[src/rtl/dda_irs_emulator.sv]
// Digitizer daughterboard (IRS) emulator: timed block conversion followed by
// pattern readout addressed by a strobe-driven pointer or a direct sample address.
module dda_irs_emulator #(
  parameter int NUM_CH      = 8,
  parameter int NUM_SMP     = 64,
  parameter int DAT_W       = 12,
  parameter int BLK_W       = 9,
  parameter int CONV_CYCLES = 32,
  localparam int CW         = $clog2(NUM_CH),
  localparam int SW         = $clog2(NUM_SMP)
) (
  input  logic             clk_i,
  input  logic             rst_n_i,
  input  logic             power_i,
  input  logic             capture_i,
  input  logic [BLK_W-1:0] blk_addr_i,
  input  logic [1:0]       mode_i,
  input  logic [DAT_W-1:0] ped_i,
  input  logic             rd_addr_rst_i,
  input  logic             rd_addr_adv_i,
  input  logic             smpall_i,
  input  logic [SW-1:0]    smp_i,
  input  logic [CW-1:0]    ch_i,
  input  logic             doe_i,
  output logic [DAT_W-1:0] dat_o,
  output logic             busy_o,
  output logic             ready_o,
  output logic             wrap_o,
  output logic             ovf_o
);

  // state   | meaning
  // IDLE    | no block held, waiting for capture
  // CONVERT | conversion running for CONV_CYCLES clocks
  // READY   | block converted, readout strobes and data enabled
  typedef enum logic [1:0] {S_IDLE, S_CONVERT, S_READY} state_t;

  localparam int CNT_W = (CONV_CYCLES > 2) ? $clog2(CONV_CYCLES) : 1;
  localparam int PW_A  = (DAT_W > CW + SW) ? DAT_W : CW + SW;
  localparam int PW    = (PW_A > BLK_W) ? PW_A : BLK_W;

  state_t             state_q, state_d;
  logic [CNT_W-1:0]   cnt_q, cnt_d;
  logic [SW-1:0]      ptr_q, ptr_d;
  logic [BLK_W-1:0]   blk_q, blk_d;
  logic [1:0]         mode_q, mode_d;
  logic [DAT_W-1:0]   ped_q, ped_d;
  logic               wrap_q, wrap_d;
  logic               ovf_q, ovf_d;
  logic               rst_dly_q, adv_dly_q;
  logic [DAT_W-1:0]   dat_q, dat_d;
  logic               busy_q, ready_q;

  logic               start, rd_rst_rise, rd_adv_rise;
  logic [SW-1:0]      s_addr;
  logic [PW-1:0]      cs_ext, blk_ext;
  logic [DAT_W-1:0]   pattern;

  assign start       = power_i && capture_i && (state_q != S_CONVERT);
  assign rd_rst_rise = rd_addr_rst_i && !rst_dly_q;
  assign rd_adv_rise = rd_addr_adv_i && !adv_dly_q;
  assign s_addr      = smpall_i ? ptr_q : smp_i;
  assign cs_ext      = PW'({ch_i, s_addr});
  assign blk_ext     = PW'(blk_q);

  always_comb begin
    pattern = ped_q;
    case (mode_q)
      2'd0:    pattern = ped_q + DAT_W'(s_addr);
      2'd1:    pattern = ped_q;
      2'd2:    pattern = cs_ext[DAT_W-1:0];
      default: pattern = ped_q ^ blk_ext[DAT_W-1:0];
    endcase
  end

  always_comb begin
    state_d = state_q;
    cnt_d   = cnt_q;
    ptr_d   = ptr_q;
    blk_d   = blk_q;
    mode_d  = mode_q;
    ped_d   = ped_q;
    wrap_d  = wrap_q;
    ovf_d   = ovf_q;

    if (power_i && capture_i && state_q == S_CONVERT) ovf_d = 1'b1;

    case (state_q)
      S_IDLE: begin
        if (start) state_d = S_CONVERT;
      end
      S_CONVERT: begin
        if (cnt_q == CNT_W'(CONV_CYCLES - 1)) state_d = S_READY;
        else                                  cnt_d   = cnt_q + 1'b1;
      end
      S_READY: begin
        if (start) begin
          state_d = S_CONVERT;
        end else if (rd_rst_rise) begin
          ptr_d = '0;
        end else if (rd_adv_rise) begin
          if (ptr_q == SW'(NUM_SMP - 1)) wrap_d = 1'b1;
          ptr_d = ptr_q + 1'b1;
        end
      end
      default: state_d = S_IDLE;
    endcase

    if (start) begin
      cnt_d  = '0;
      ptr_d  = '0;
      wrap_d = 1'b0;
      blk_d  = blk_addr_i;
      mode_d = mode_i;
      ped_d  = ped_i;
    end

    // Losing SENSE overrides everything except reset.
    if (!power_i) state_d = S_IDLE;

    dat_d = (state_d == S_READY && doe_i) ? pattern : '0;
  end

  always_ff @(posedge clk_i) begin
    if (!rst_n_i) begin
      state_q   <= S_IDLE;
      cnt_q     <= '0;
      ptr_q     <= '0;
      blk_q     <= '0;
      mode_q    <= '0;
      ped_q     <= '0;
      wrap_q    <= 1'b0;
      ovf_q     <= 1'b0;
      rst_dly_q <= 1'b0;
      adv_dly_q <= 1'b0;
      dat_q     <= '0;
      busy_q    <= 1'b0;
      ready_q   <= 1'b0;
    end else begin
      state_q   <= state_d;
      cnt_q     <= cnt_d;
      ptr_q     <= ptr_d;
      blk_q     <= blk_d;
      mode_q    <= mode_d;
      ped_q     <= ped_d;
      wrap_q    <= wrap_d;
      ovf_q     <= ovf_d;
      rst_dly_q <= rd_addr_rst_i;
      adv_dly_q <= rd_addr_adv_i;
      dat_q     <= dat_d;
      busy_q    <= (state_d == S_CONVERT);
      ready_q   <= (state_d == S_READY);
    end
  end

  assign dat_o   = dat_q;
  assign busy_o  = busy_q;
  assign ready_o = ready_q;
  assign wrap_o  = wrap_q;
  assign ovf_o   = ovf_q;

endmodule

[config.mk]
export PLATFORM = ihp-sg13g2
export DESIGN_NAME = dda_irs_emulator
export DESIGN_NICKNAME = d
export VERILOG_FILES = /design/src/rtl/dda_irs_emulator.sv
export SDC_FILE = /design/constraint.sdc
export NUM_CORES = 1
export LEC_CHECK = 0
export BUFFER_PORTS_ARGS = -buffer_cell sg13g2_buf_4
export CORE_UTILIZATION = 50
export DETAILED_ROUTE_END_ITERATION = 12
export GPL_ROUTABILITY_DRIVEN = 0
export PLACE_DENSITY = 0.73
export SLEW_MARGIN = 10
export SYNTH_ARGS = -nofsm -noshare
export SYNTH_HDL_FRONTEND = slang
export SYNTH_SLANG_ARGS = --single-unit
export TNS_END_PERCENT = 10
[constraint.sdc]
create_clock -name clk_i -period 2.4 [get_ports clk_i]
set_clock_uncertainty 0.1 [all_clocks]
set_input_delay 0.48 -clock clk_i [delete_from_list [all_inputs] [get_ports clk_i]]
set_output_delay 0.48 -clock clk_i [all_outputs]
set_load 0.005 [all_outputs]
==> results by group, run 1 <==
Status
  – Status: finished clean

Synthesis
  – Distinct cells, synth: 34
  – Top cells by area, synth: dfrbpq_1, mux2_1, o21ai_1
  – Synth Area per Inst: 15.6 sq um
  – Xor/xnor share of the synthesized area: 0.0180
  – Post-Syn Instances: ~360
  – Largest family of logic cells by synthesized area: simple AND/OR/NAND/NOR gates
  – Simple-gate share of the synthesized area: 0.238
  – Largest area contributor in the netlist: dfrbpq_1
  – Mapped Area: 5640 sq um
  – YS warnings: 1
  – Post-synthesis mux area share: 0.0952
  – Synth top area share: 0.451
  – Compound-Gate Fraction of Synth Area: 0.142
  – Register area share after synthesis: 0.451
  – #FFs+latches synth: 52

Timing
  – Tcrit/Tclk final: 0.772
  – Pins Over Slew Limit: 0
  – Setup TNS: 0 ns
  – Hold Vio Cnt, Final: 0
  – Rel. slew slack: 0.827
  – Crit path time final: around 1.9 ns
  – Final setup viols: 0
  – Fmax: about 540 MHz
  – Worst-margin pin slew: between 0.4 and 0.5 ns
  – Max-fanout violation count: 0
  – Unrepaired setup endpoints after global routing: false

Worst setup path
  – Slowest library cell on the worst path: a221oi_1
  – Reg2reg start: ptr_q[0]
  – Crit-path cells: buf_4 > and2_1 > a221oi_1 > o21ai_1 > a221oi_1 > or2_1 > mux2_1 > a21o_1
  – CP dominant cell by count: a221oi_1
  – Crit start category: input pin
  – Crit Path Category: input pin to flip-flop
  – Critical Path RT: 2.42 ns
  – CP endpoint kind: flip-flop
  – R2R Setup Slk: 0.58 ns
  – R2R Path End: dat_o[11]
  – Max incr delay on CP: 0.37 ns
  – R2R depth: 7
  – CP max FO: 8
  – Worst EP arrival: 1.88 ns
  – Critical path startpoint: smpall_i
  – Worst Setup EP: dat_o[11]

Drt
  – Post-DR vias/cell: 5.44
  – Wl on Metal2: 5.20 mm
  – Routed vias: 2635
  – Residual DRC: 0
  – DRT iter0 DRCs: 164
  – Post-Route WL: between 9 and 10 mm
  – WL Metal3: roughly 4.6 mm
  – DR WL Metal4: 167 microns
  – DRT Pass-1 Iters: 4
  – Antenna Violating Nets Remaining: 0
  – Wirelength per Cell: 20.6 microns

Power
  – Overall power: 1.70 mW
  – Lkg Pwr: 272 nW
  – Maximum VDD drop: about 4.7 mV
  – Power density cells: 246 nW/um^2

Placed design
  – I/O Buffers: 55
  – Hpwl dp: 8.17 mm

GRT
  – Routing usage on Metal3: 0.117
  – Metal4 Use GR: 0
  – Initial antenna violation count: 0
  – Largest net degree at the start of global routing: 9
  – First-pass GRT wire length: between 15 and 20 mm
  – Global-route usage over all layers: 0.0724
  – Gr busiest metal: Metal2
  – Vias in the first global route: 2738
  – Gr ovfl total: 0
  – Metal2 Usage GRT: 0.180

Layout
  – Multi-input gate area: 2780 sq um
  – Most common cell after layout, fill and taps aside: buf_4
  – Final Core Density: 0.643
  – N_diodes: 0
  – Nets: approximately 520
  – Area added between synthesis and finish: 22.8%
  – Storage cell area: 2550 sq um
  – Fillers: between 500 and 600
  – Share of layout cells above drive strength 1: 0.149
  – Most frequent cells in the layout: buf_4, dfrbpq_1, tiehi

CTS
  – Skew-Pair Late Insertion Delay: 0.24 ns
  – Post-CTS sizing: 0
  – Htree depth: 3
  – Maximum clock path buffer count: 2
  – Inserted Clock Buffers: 9
  – Root Buffer: buf_4
  – # hold bufs at CTS: 0
  – Setup Fix Bufs, Post-CTS: 0
  – Clk sink count: 52
  – Clock-pin slew on the worst setup and hold paths: 0.05 ns
  – CTS tree: done

Job
  – Max-cap violation count: 0

Die
  – Die Ht: about 140 microns
  – Core Area: 10800 sq um
  – Die area: 20000 sq um
  – Starting density of the core: 0.524
  – Tapcell count: 0
  – I/O pin cnt: 56
  – # rows: 27
  – Die width: 141 microns

Min path
  – Worst hold path class: flip-flop to flip-flop
-- flip-flops by register name, indices dropped and copies added, names as in the netlist --
signal,cells
dat_o,12
wrap_o,1
mode_q,2
ptr_q,6
state_q,2
ovf_o,1
cnt_q,5
ped_q,12
rst_dly_q,1
adv_dly_q,1
blk_q,9
-- worst min path at each step --
| stage | from | to | depth (start not counted) | slack (ns) |
|---|---|---|---|---|
| final | wrap_o | wrap_o | 2 | 0.19 |
| after global placement | wrap_o | wrap_o | 2 | 0.18 |
| after floorplan | ovf_o | ovf_o | 2 | 0.17 |
| after CTS | wrap_o | wrap_o | 2 | 0.20 |
| after detailed placement | wrap_o | wrap_o | 2 | 0.18 |
| after global routing | ovf_o | ovf_o | 2 | 0.23 |
-- cell usage after synthesis --
cell type / instances
mux4_1: 1
nand4_1: 2
or4_1: 2
a21oi_1: 27
buf_1: 16
a21o_1: 3
nand2b_1: 5
and3_1: 5
mux2_2: 5
nor2b_1: 8
xor2_1: 2
a21oi_2: 1
nor4_2: 1
buf_16: 1
buf_2: 2
nand3b_1: 3
o21ai_1: 37
or2_1: 2
nor3_1: 15
nand2_1: 30
a22oi_1: 6
tiehi: 1
and2_1: 31
a221oi_1: 7
nor2_1: 37
nand3_1: 8
and4_1: 1
xnor2_1: 5
and2_2: 1
mux2_1: 22
dfrbpq_1: 52
buf_4: 2
inv_1: 18
nor4_1: 3
-- per-stage QoR --
step,instance area (sq um),worst slack [ns],instances,hold WS (ns)
after floorplan,6010,0.530,413,0.169
after global placement,6780,0.346,471,0.177
after detailed placement,6780,0.311,471,0.182
after CTS,6930,0.565,484,0.197
after global routing,6930,0.404,484,0.231
final,6930,0.547,484,0.191
-- power breakdown --
part           switching [mW]  internal, mW
registers              0.0133          1.19
clock network           0.189         0.143
logic                  0.0808        0.0843
total                   0.283          1.42
-- area by class of cell --
class,instances,share of cell area
inverter,18,0.0141
tie,52,0.0545
timing repair buffer,79,0.140
clock inverter,4,0.00314
multi-input combinational,270,0.402
clock buffer,9,0.0188
sequential,52,0.368
-- routing by layer --
layer	vias up	share of wire
Metal5	-	0
Metal4	0	0.017
Metal3	39	0.46
Metal2	1119	0.52
Metal1	1477	-
-- kinds of logic after synthesis --
kind of cell / count (synthesis)
muxes: 28
xor gates and xnor gates: 7
and+or+nand+nor: 154
buffers and inverters: 39
DFF: 52
other: 1
AOI/OAI and AO/OA: 81
-- worst max-delay path, delay by kind of cell --
| kind | cells | cell delay [ns] |
|---|---|---|
| multiplexers | 1 | 0.17 |
| buffers and inverters | 1 | 0.08 |
| AO/OA/AOI/OAI | 4 | 0.85 |
| AND/OR/NAND/NOR | 2 | 0.29 |
Power figures use the tool's default switching activity.
==> inputs of run 2 (changes only) <==
==> constraint.sdc (replaced) <==
create_clock -name clk_i -period 1.8 [get_ports clk_i]
set_clock_uncertainty 0.1 [all_clocks]
set_input_delay 0.36 -clock clk_i [delete_from_list [all_inputs] [get_ports clk_i]]
set_output_delay 0.36 -clock clk_i [all_outputs]
set_load 0.005 [all_outputs]
==> run 2 against run 1 <==
Effect of this change: core utilization is 1.1 points higher; largest cell class unchanged; critical endpoint is now dat_o[9]; design area is 1.7% higher; non-clock buffer count is 16 higher; global-route usage is 0.28 points higher; flip-flop and latch count stayed put; sequential power is 33% higher; count of clock-buffer cells in the layout stayed put; first-iteration DRC count is 3.7% lower; worst setup slack worse by 0.34 ns.
==> results by group, run 2 (same netlist as run 1, synthesis figures left out) <==
Die
  – Tapcell count: 0
  – Starting density of the core: 0.524
  – Die Ht: 141 microns
  – I/O pin cnt: 56
  – Core Area: 10800 sq um
  – Die area: 20000 sq um
  – # rows: 27
  – Die width: 141 microns

Layout
  – Nets: 538
  – N_diodes: 0
  – Final Core Density: 0.654
  – Area added between synthesis and finish: 24.9%
  – Most common cell after layout, fill and taps aside: buf_4
  – Share of layout cells above drive strength 1: 0.146
  – Most frequent cells in the layout: buf_4, dfrbpq_1, tiehi

Worst setup path
  – CP max FO: 8
  – CP endpoint kind: flip-flop
  – Critical Path RT: 1.82 ns
  – Max incr delay on CP: ~0.20 ns
  – Crit-path cells: buf_4 > mux2_2 > and2_1 > nor4_1 > a221oi_1 > buf_2 > nor4_2 > mux2_1 > a21o_1
  – Worst EP arrival: between 1.5 and 2 ns
  – Crit start category: input pin
  – Slowest library cell on the worst path: mux2_2
  – Crit Path Category: input pin to flip-flop
  – Delay-heaviest family, CP: simple AND/OR/NAND/NOR gates
  – Bufs and invs on worst path: 2

Timing
  – Max-fanout violation count: 0
  – Fmax: between 600 and 700 MHz
  – Worst-margin pin slew: 0.284 ns
  – Pins Over Slew Limit: 0
  – Unrepaired setup endpoints after global routing: false
  – Rel. slew slack: 0.887
  – Tcrit/Tclk final: 0.884
  – Crit path time final: 1.59 ns
  – Final setup viols: 0
  – Hold Vio Cnt, Final: 0
  – Worst setup margin: about 0.21 ns

CTS
  – Post-CTS sizing: 0
  – Skew-Pair Late Insertion Delay: 0.23 ns
  – Inserted Clock Buffers: 9
  – Htree depth: 3
  – Clock-pin slew on the worst setup and hold paths: 0.05 ns
  – Clk sink count: 52
  – Maximum clock path buffer count: 2
  – CTS tree: done
  – Root Buffer: buf_4

Min path
  – Worst hold path class: input pin to flip-flop

Placed design
  – I/O Buffers: 55
  – Pre-CTS WS: -0.0353 ns
  – Hpwl dp: between 8 and 9 mm

Drt
  – Post-DR vias/cell: 5.37
  – Residual DRC: 0
  – Wirelength per Cell: 21.0 microns
  – DR WL Metal4: 285 microns
  – Wl on Metal2: between 5 and 6 mm
  – DRT Pass-1 Iters: 4
  – Top layer in use: Metal4
  – Post-Route WL: between 10 and 15 mm
  – Routed vias: 2685
  – WL Metal3: 4.84 mm
  – DRT iter0 DRCs: 158
  – Antenna Violating Nets Remaining: 0

GRT
  – Global-route usage over all layers: 0.0752
  – First-pass GRT wire length: 17.0 mm
  – Gr ovfl total: 0
  – Vias in the first global route: 2868
  – Largest net degree at the start of global routing: 9
  – Initial antenna violation count: 0

Power
  – Int Pwr: 1.90 mW
  – Switching power: approximately 0.38 mW
  – Maximum VDD drop: 4.48 mV
  – Flop pwr share: 0.706
  – Combinational share of power: 0.100
  – Power density cells: 323 nW/um^2
  – Clk network pwr share: 0.194
  – Lkg Pwr: 267 nW
  – Net Sw Frac: 0.166

Job
  – Max-cap violation count: 0

Status
  – Status: finished clean
[run 2: path summary, 6_finish.rpt]
kind,depth (start not counted),endpoint,slack (ns),startpoint
max,9,dat_o[9],0.21,smpall_i
min,2,adv_dly_q,0.17,rd_addr_adv_i
max reg2reg,7,dat_o[10],0.23,cnt_q[1]
min reg2reg,2,ovf_o,0.19,ovf_o
[run 2: power by group through the flow]
| stage | Clock [mW] | Combinational (mW) | Sequential (mW) |
|---|---|---|---|
| after floorplan | 0 | 0.148 | 1.62 |
| after global placement | 0 | 0.219 | 1.63 |
| after detailed placement | 0 | 0.223 | 1.63 |
| after CTS | 0.461 | 0.224 | 1.61 |
| after global routing | 0.506 | 0.253 | 1.61 |
| final | 0.442 | 0.228 | 1.61 |
[run 2: cell type report]
cell class	count	area (sq um)
Fill cell	570	3730
Multi-Input combinational cell	270	2780
Sequential cell	52	2550
Timing Repair Buffer	95	1090
Tie cell	52	377
Clock buffer	9	131
Inverter	18	98.0
Clock inverter	4	21.8
[run 2: stage by stage]
stage	cell area, sq um	hold slack, ns	std cells	power, mW	TNS, ns
2_1_floorplan	6010	0.169	413	1.77	0
3_3_place_gp	6880	0.176	485	1.85	-0.00410
3_5_place_dp	6880	0.181	485	1.85	-0.0471
4_1_cts	7030	0.157	498	2.29	0
5_1_grt	7050	0.134	500	2.37	0
6_report	7050	0.172	500	2.28	0
[run 2: timing repair]
action | in CTS | in global routing
setup buffers | 0 | 2
hold buffers | 0 | 0
endpoints found under the setup margin | 0 | 1
[run 2: per-layer routing]
metal / vias to the layer above / track usage
Metal1: 1505 / -
Metal2: 1141 / 0.183
Metal3: 39 / 0.124
Metal4: 0 / 0
Metal5: - / 0
[run 2: worst register-to-register path, stage delays in order, from the launching register on]
cell and delay, ns:
dfrbpq_1 0.22, and3_1 0.15, and3_1 0.14, a22oi_1 0.09, nand3b_1 0.29, nor2_1 0.20
and4_1 0.20, a21o_1 0.07
==> inputs of run 3 (changes only) <==
--- a/config.mk
+++ b/config.mk
@@ -5,11 +5,12 @@
 export SDC_FILE = /design/constraint.sdc
 export NUM_CORES = 1
 export LEC_CHECK = 0
+export ABC_AREA = 1
 export BUFFER_PORTS_ARGS = -buffer_cell sg13g2_buf_4
 export CORE_UTILIZATION = 50
 export DETAILED_ROUTE_END_ITERATION = 12
 export GPL_ROUTABILITY_DRIVEN = 0
-export PLACE_DENSITY = 0.73
+export PLACE_DENSITY = 0.74
 export SLEW_MARGIN = 10
 export SYNTH_ARGS = -nofsm -noshare
 export SYNTH_HDL_FRONTEND = slang
==> run 3 against run 2 <==
Effect of this change: via count down 8.1%; sequential power barely moved; final cell count fell by 6.0%; flip-flop and latch count unchanged; largest power group unchanged; highest routed layer is now Metal5.
==> results by group, run 3 <==
Status
  – Status: finished clean

Placed design
  – Post-Place Cells: 457
  – Hpwl dp: 7.81 mm
  – I/O Buffers: 55

Timing
  – Setup TNS: 0 ns
  – Final setup viols: 0
  – Max-fanout violation count: 0
  – Fmax: 690 MHz
  – Pins Over Slew Limit: 0
  – Worst hold margin: ~0.17 ns
  – Crit path time final: 1.45 ns
  – Rel. slew slack: 0.868
  – Worst-margin pin slew: 0.332 ns
  – Unrepaired setup endpoints after global routing: false
  – Hold Vio Cnt, Final: 0
  – Tcrit/Tclk final: 0.805

Synthesis
  – Synth top area share: 0.507
  – Top FF cell, synth: dfrbpq_1
  – Register area share after synthesis: 0.507
  – Post-synthesis mux area share: 0.00794
  – Largest family of logic cells by synthesized area: compound AO/OA/AOI/OAI gates
  – Distinct cells, synth: 29
  – Simple-gate share of the synthesized area: 0.191
  – YS warnings: 1
  – Xor/xnor share of the synthesized area: 0.0116
  – #FFs+latches synth: 52
  – Synth cell count leaders: a21oi_1, inv_1, dfrbpq_1
  – Synth Area per Inst: 14.7 sq um
  – Most frequent cell after synthesis: a21oi_1
  – Mapped Area: 5030 sq um
  – Largest area contributor in the netlist: dfrbpq_1
  – Compound-Gate Fraction of Synth Area: 0.201
  – Post-Syn Instances: 342
  – Top cells by area, synth: dfrbpq_1, a21oi_1, o21ai_1

CTS
  – Clock-pin slew on the worst setup and hold paths: 0.05 ns
  – Maximum clock path buffer count: 2
  – CTS tree: done
  – Setup Fix Bufs, Post-CTS: 0
  – Htree depth: 3
  – Post-CTS sizing: 0
  – Skew-Pair Late Insertion Delay: approximately 0.23 ns
  – Root Buffer: buf_4
  – Inserted Clock Buffers: 9
  – Clk sink count: 52
  – # hold bufs at CTS: 0

Die
  – I/O pin cnt: 56
  – # rows: 26
  – Die width: 135 microns
  – Die Ht: 135 microns
  – Tapcell count: 0
  – Die area: 18300 sq um
  – Starting density of the core: 0.512
  – Core Area: slightly below 10000 sq um

Layout
  – Cell Count, Final, Fillers Out: 470
  – Most common cell after layout, fill and taps aside: buf_4
  – N_diodes: 0
  – Most frequent cells in the layout: buf_4, a21oi_1, inv_1
  – Fillers: roughly 530
  – Area added between synthesis and finish: 27.0%
  – Storage cell area: about 2500 sq um
  – Multi-input gate area: 2070 sq um
  – Share of layout cells above drive strength 1: 0.174
  – Nets: 508

Drt
  – Wirelength per Cell: between 15 and 20 microns
  – Post-Route WL: 9.36 mm
  – Routed vias: 2467
  – Antenna Violating Nets Remaining: 0
  – Residual DRC: 0
  – DRT Pass-1 Iters: 4
  – DRT iter0 DRCs: about 120
  – Post-DR vias/cell: 5.25

GRT
  – Gr ovfl total: 0
  – First-pass GRT wire length: 15.1 mm
  – Initial antenna violation count: 0
  – Global-route usage over all layers: 0.0748
  – Largest net degree at the start of global routing: 9
  – Vias in the first global route: around 2600

Power
  – Maximum VDD drop: 3.70 mV
  – Power density cells: 354 nW/um^2
  – Overall power: 2.26 mW
  – Lkg Pwr: 242 nW

Worst setup path
  – Crit Path Category: flip-flop to flip-flop
  – Max incr delay on CP: 0.21 ns
  – Slowest library cell on the worst path: nand2_1
  – Delay-heaviest family, CP: simple AND/OR/NAND/NOR gates
  – Crit-path cells: nand2_1 > nor3_1 > nand3_1 > o21ai_1 > and3_1 > nand2_1 > buf_2 > a21oi_1
  – CP endpoint kind: flip-flop
  – CP dominant cell by count: nand2_1
  – Critical Path RT: 1.80 ns
  – Worst EP arrival: between 1 and 1.5 ns
  – Bufs and invs on worst path: 1
  – Crit start category: flip-flop
  – CP max FO: 8

Min path
  – Worst hold path class: input pin to flip-flop

Job
  – Max-cap violation count: 0
==> run 3: changes by cell type after synthesis, sizes merged, moves of 5 or more <==
cell | previous run | this run
mux2 | 27 | 2
buf | 21 | 10
and2 | 32 | 2
nand3 | 8 | 19
nor2 | 37 | 25
a21oi | 28 | 61
a221oi | 7 | 2
nand2 | 30 | 43
inv | 18 | 54
==> run 3: worst paths after layout <==
check / start / endpoint / slack, ns / cells past startpoint
min reg2reg: wrap_o / wrap_o / 0.21 / 2
min: rd_addr_rst_i / rst_dly_q / 0.17 / 3
max reg2reg: cnt_q[0] / dat_o[2] / 0.35 / 8
max: cnt_q[0] / dat_o[2] / 0.35 / 8
==> run 3: area by class of cell <==
class                   count  share of cell area
clock buffers               9              0.0205
clock inverters             4             0.00341
repair buffers             74               0.147
flip-flops and latches     52               0.399
inverters                  54              0.0469
tie cells                  52              0.0591
multi-input cells         225               0.324
==> run 3: cells by family after synthesis <==
logic type,after synthesis
xor gates and xnor gates,4
AOI/OAI and AO/OA,107
muxes,2
other,1
and+or+nand+nor,112
DFF,52
buffers and inverters,64
==> run 3: metal layers <==
metal | part of all wire | wire [microns] | global-route usage | up-vias
Metal3 | 0.45 | 4240 | 0.123 | 48
Metal4 | 0.033 | 313 | 0 | 2
Metal5 | 0.0028 | 26 | 0 | -
Metal1 | - | - | - | 1382
Metal2 | 0.51 | 4780 | 0.182 | 1035
==> run 3: report_power, final <==
group          switching [mW]  internal (mW)
clock network           0.243          0.191
registers              0.0187           1.60
logic                   0.116         0.0895
==> run 3: worst register-to-register path, stage delays in order (launching register included) <==
cell      delay [ns]
dfrbpq_1        0.20
nand2_1         0.07
nor3_1          0.19
nand3_1         0.13
o21ai_1         0.06
and3_1          0.13
nand2_1         0.21
buf_2           0.17
a21oi_1         0.08
==> run 3: through the flow <==
stage | setup WS (ns) | util | instance area (sq um)
6_report | 0.351 | 0.651 | 6380
5_1_grt | 0.158 | 0.651 | 6380
4_1_cts | 0.342 | 0.651 | 6380
3_5_place_dp | 0.178 | 0.635 | 6230
3_3_place_gp | 0.234 | 0.635 | 6230
2_1_floorplan | 0.423 | - | 5400
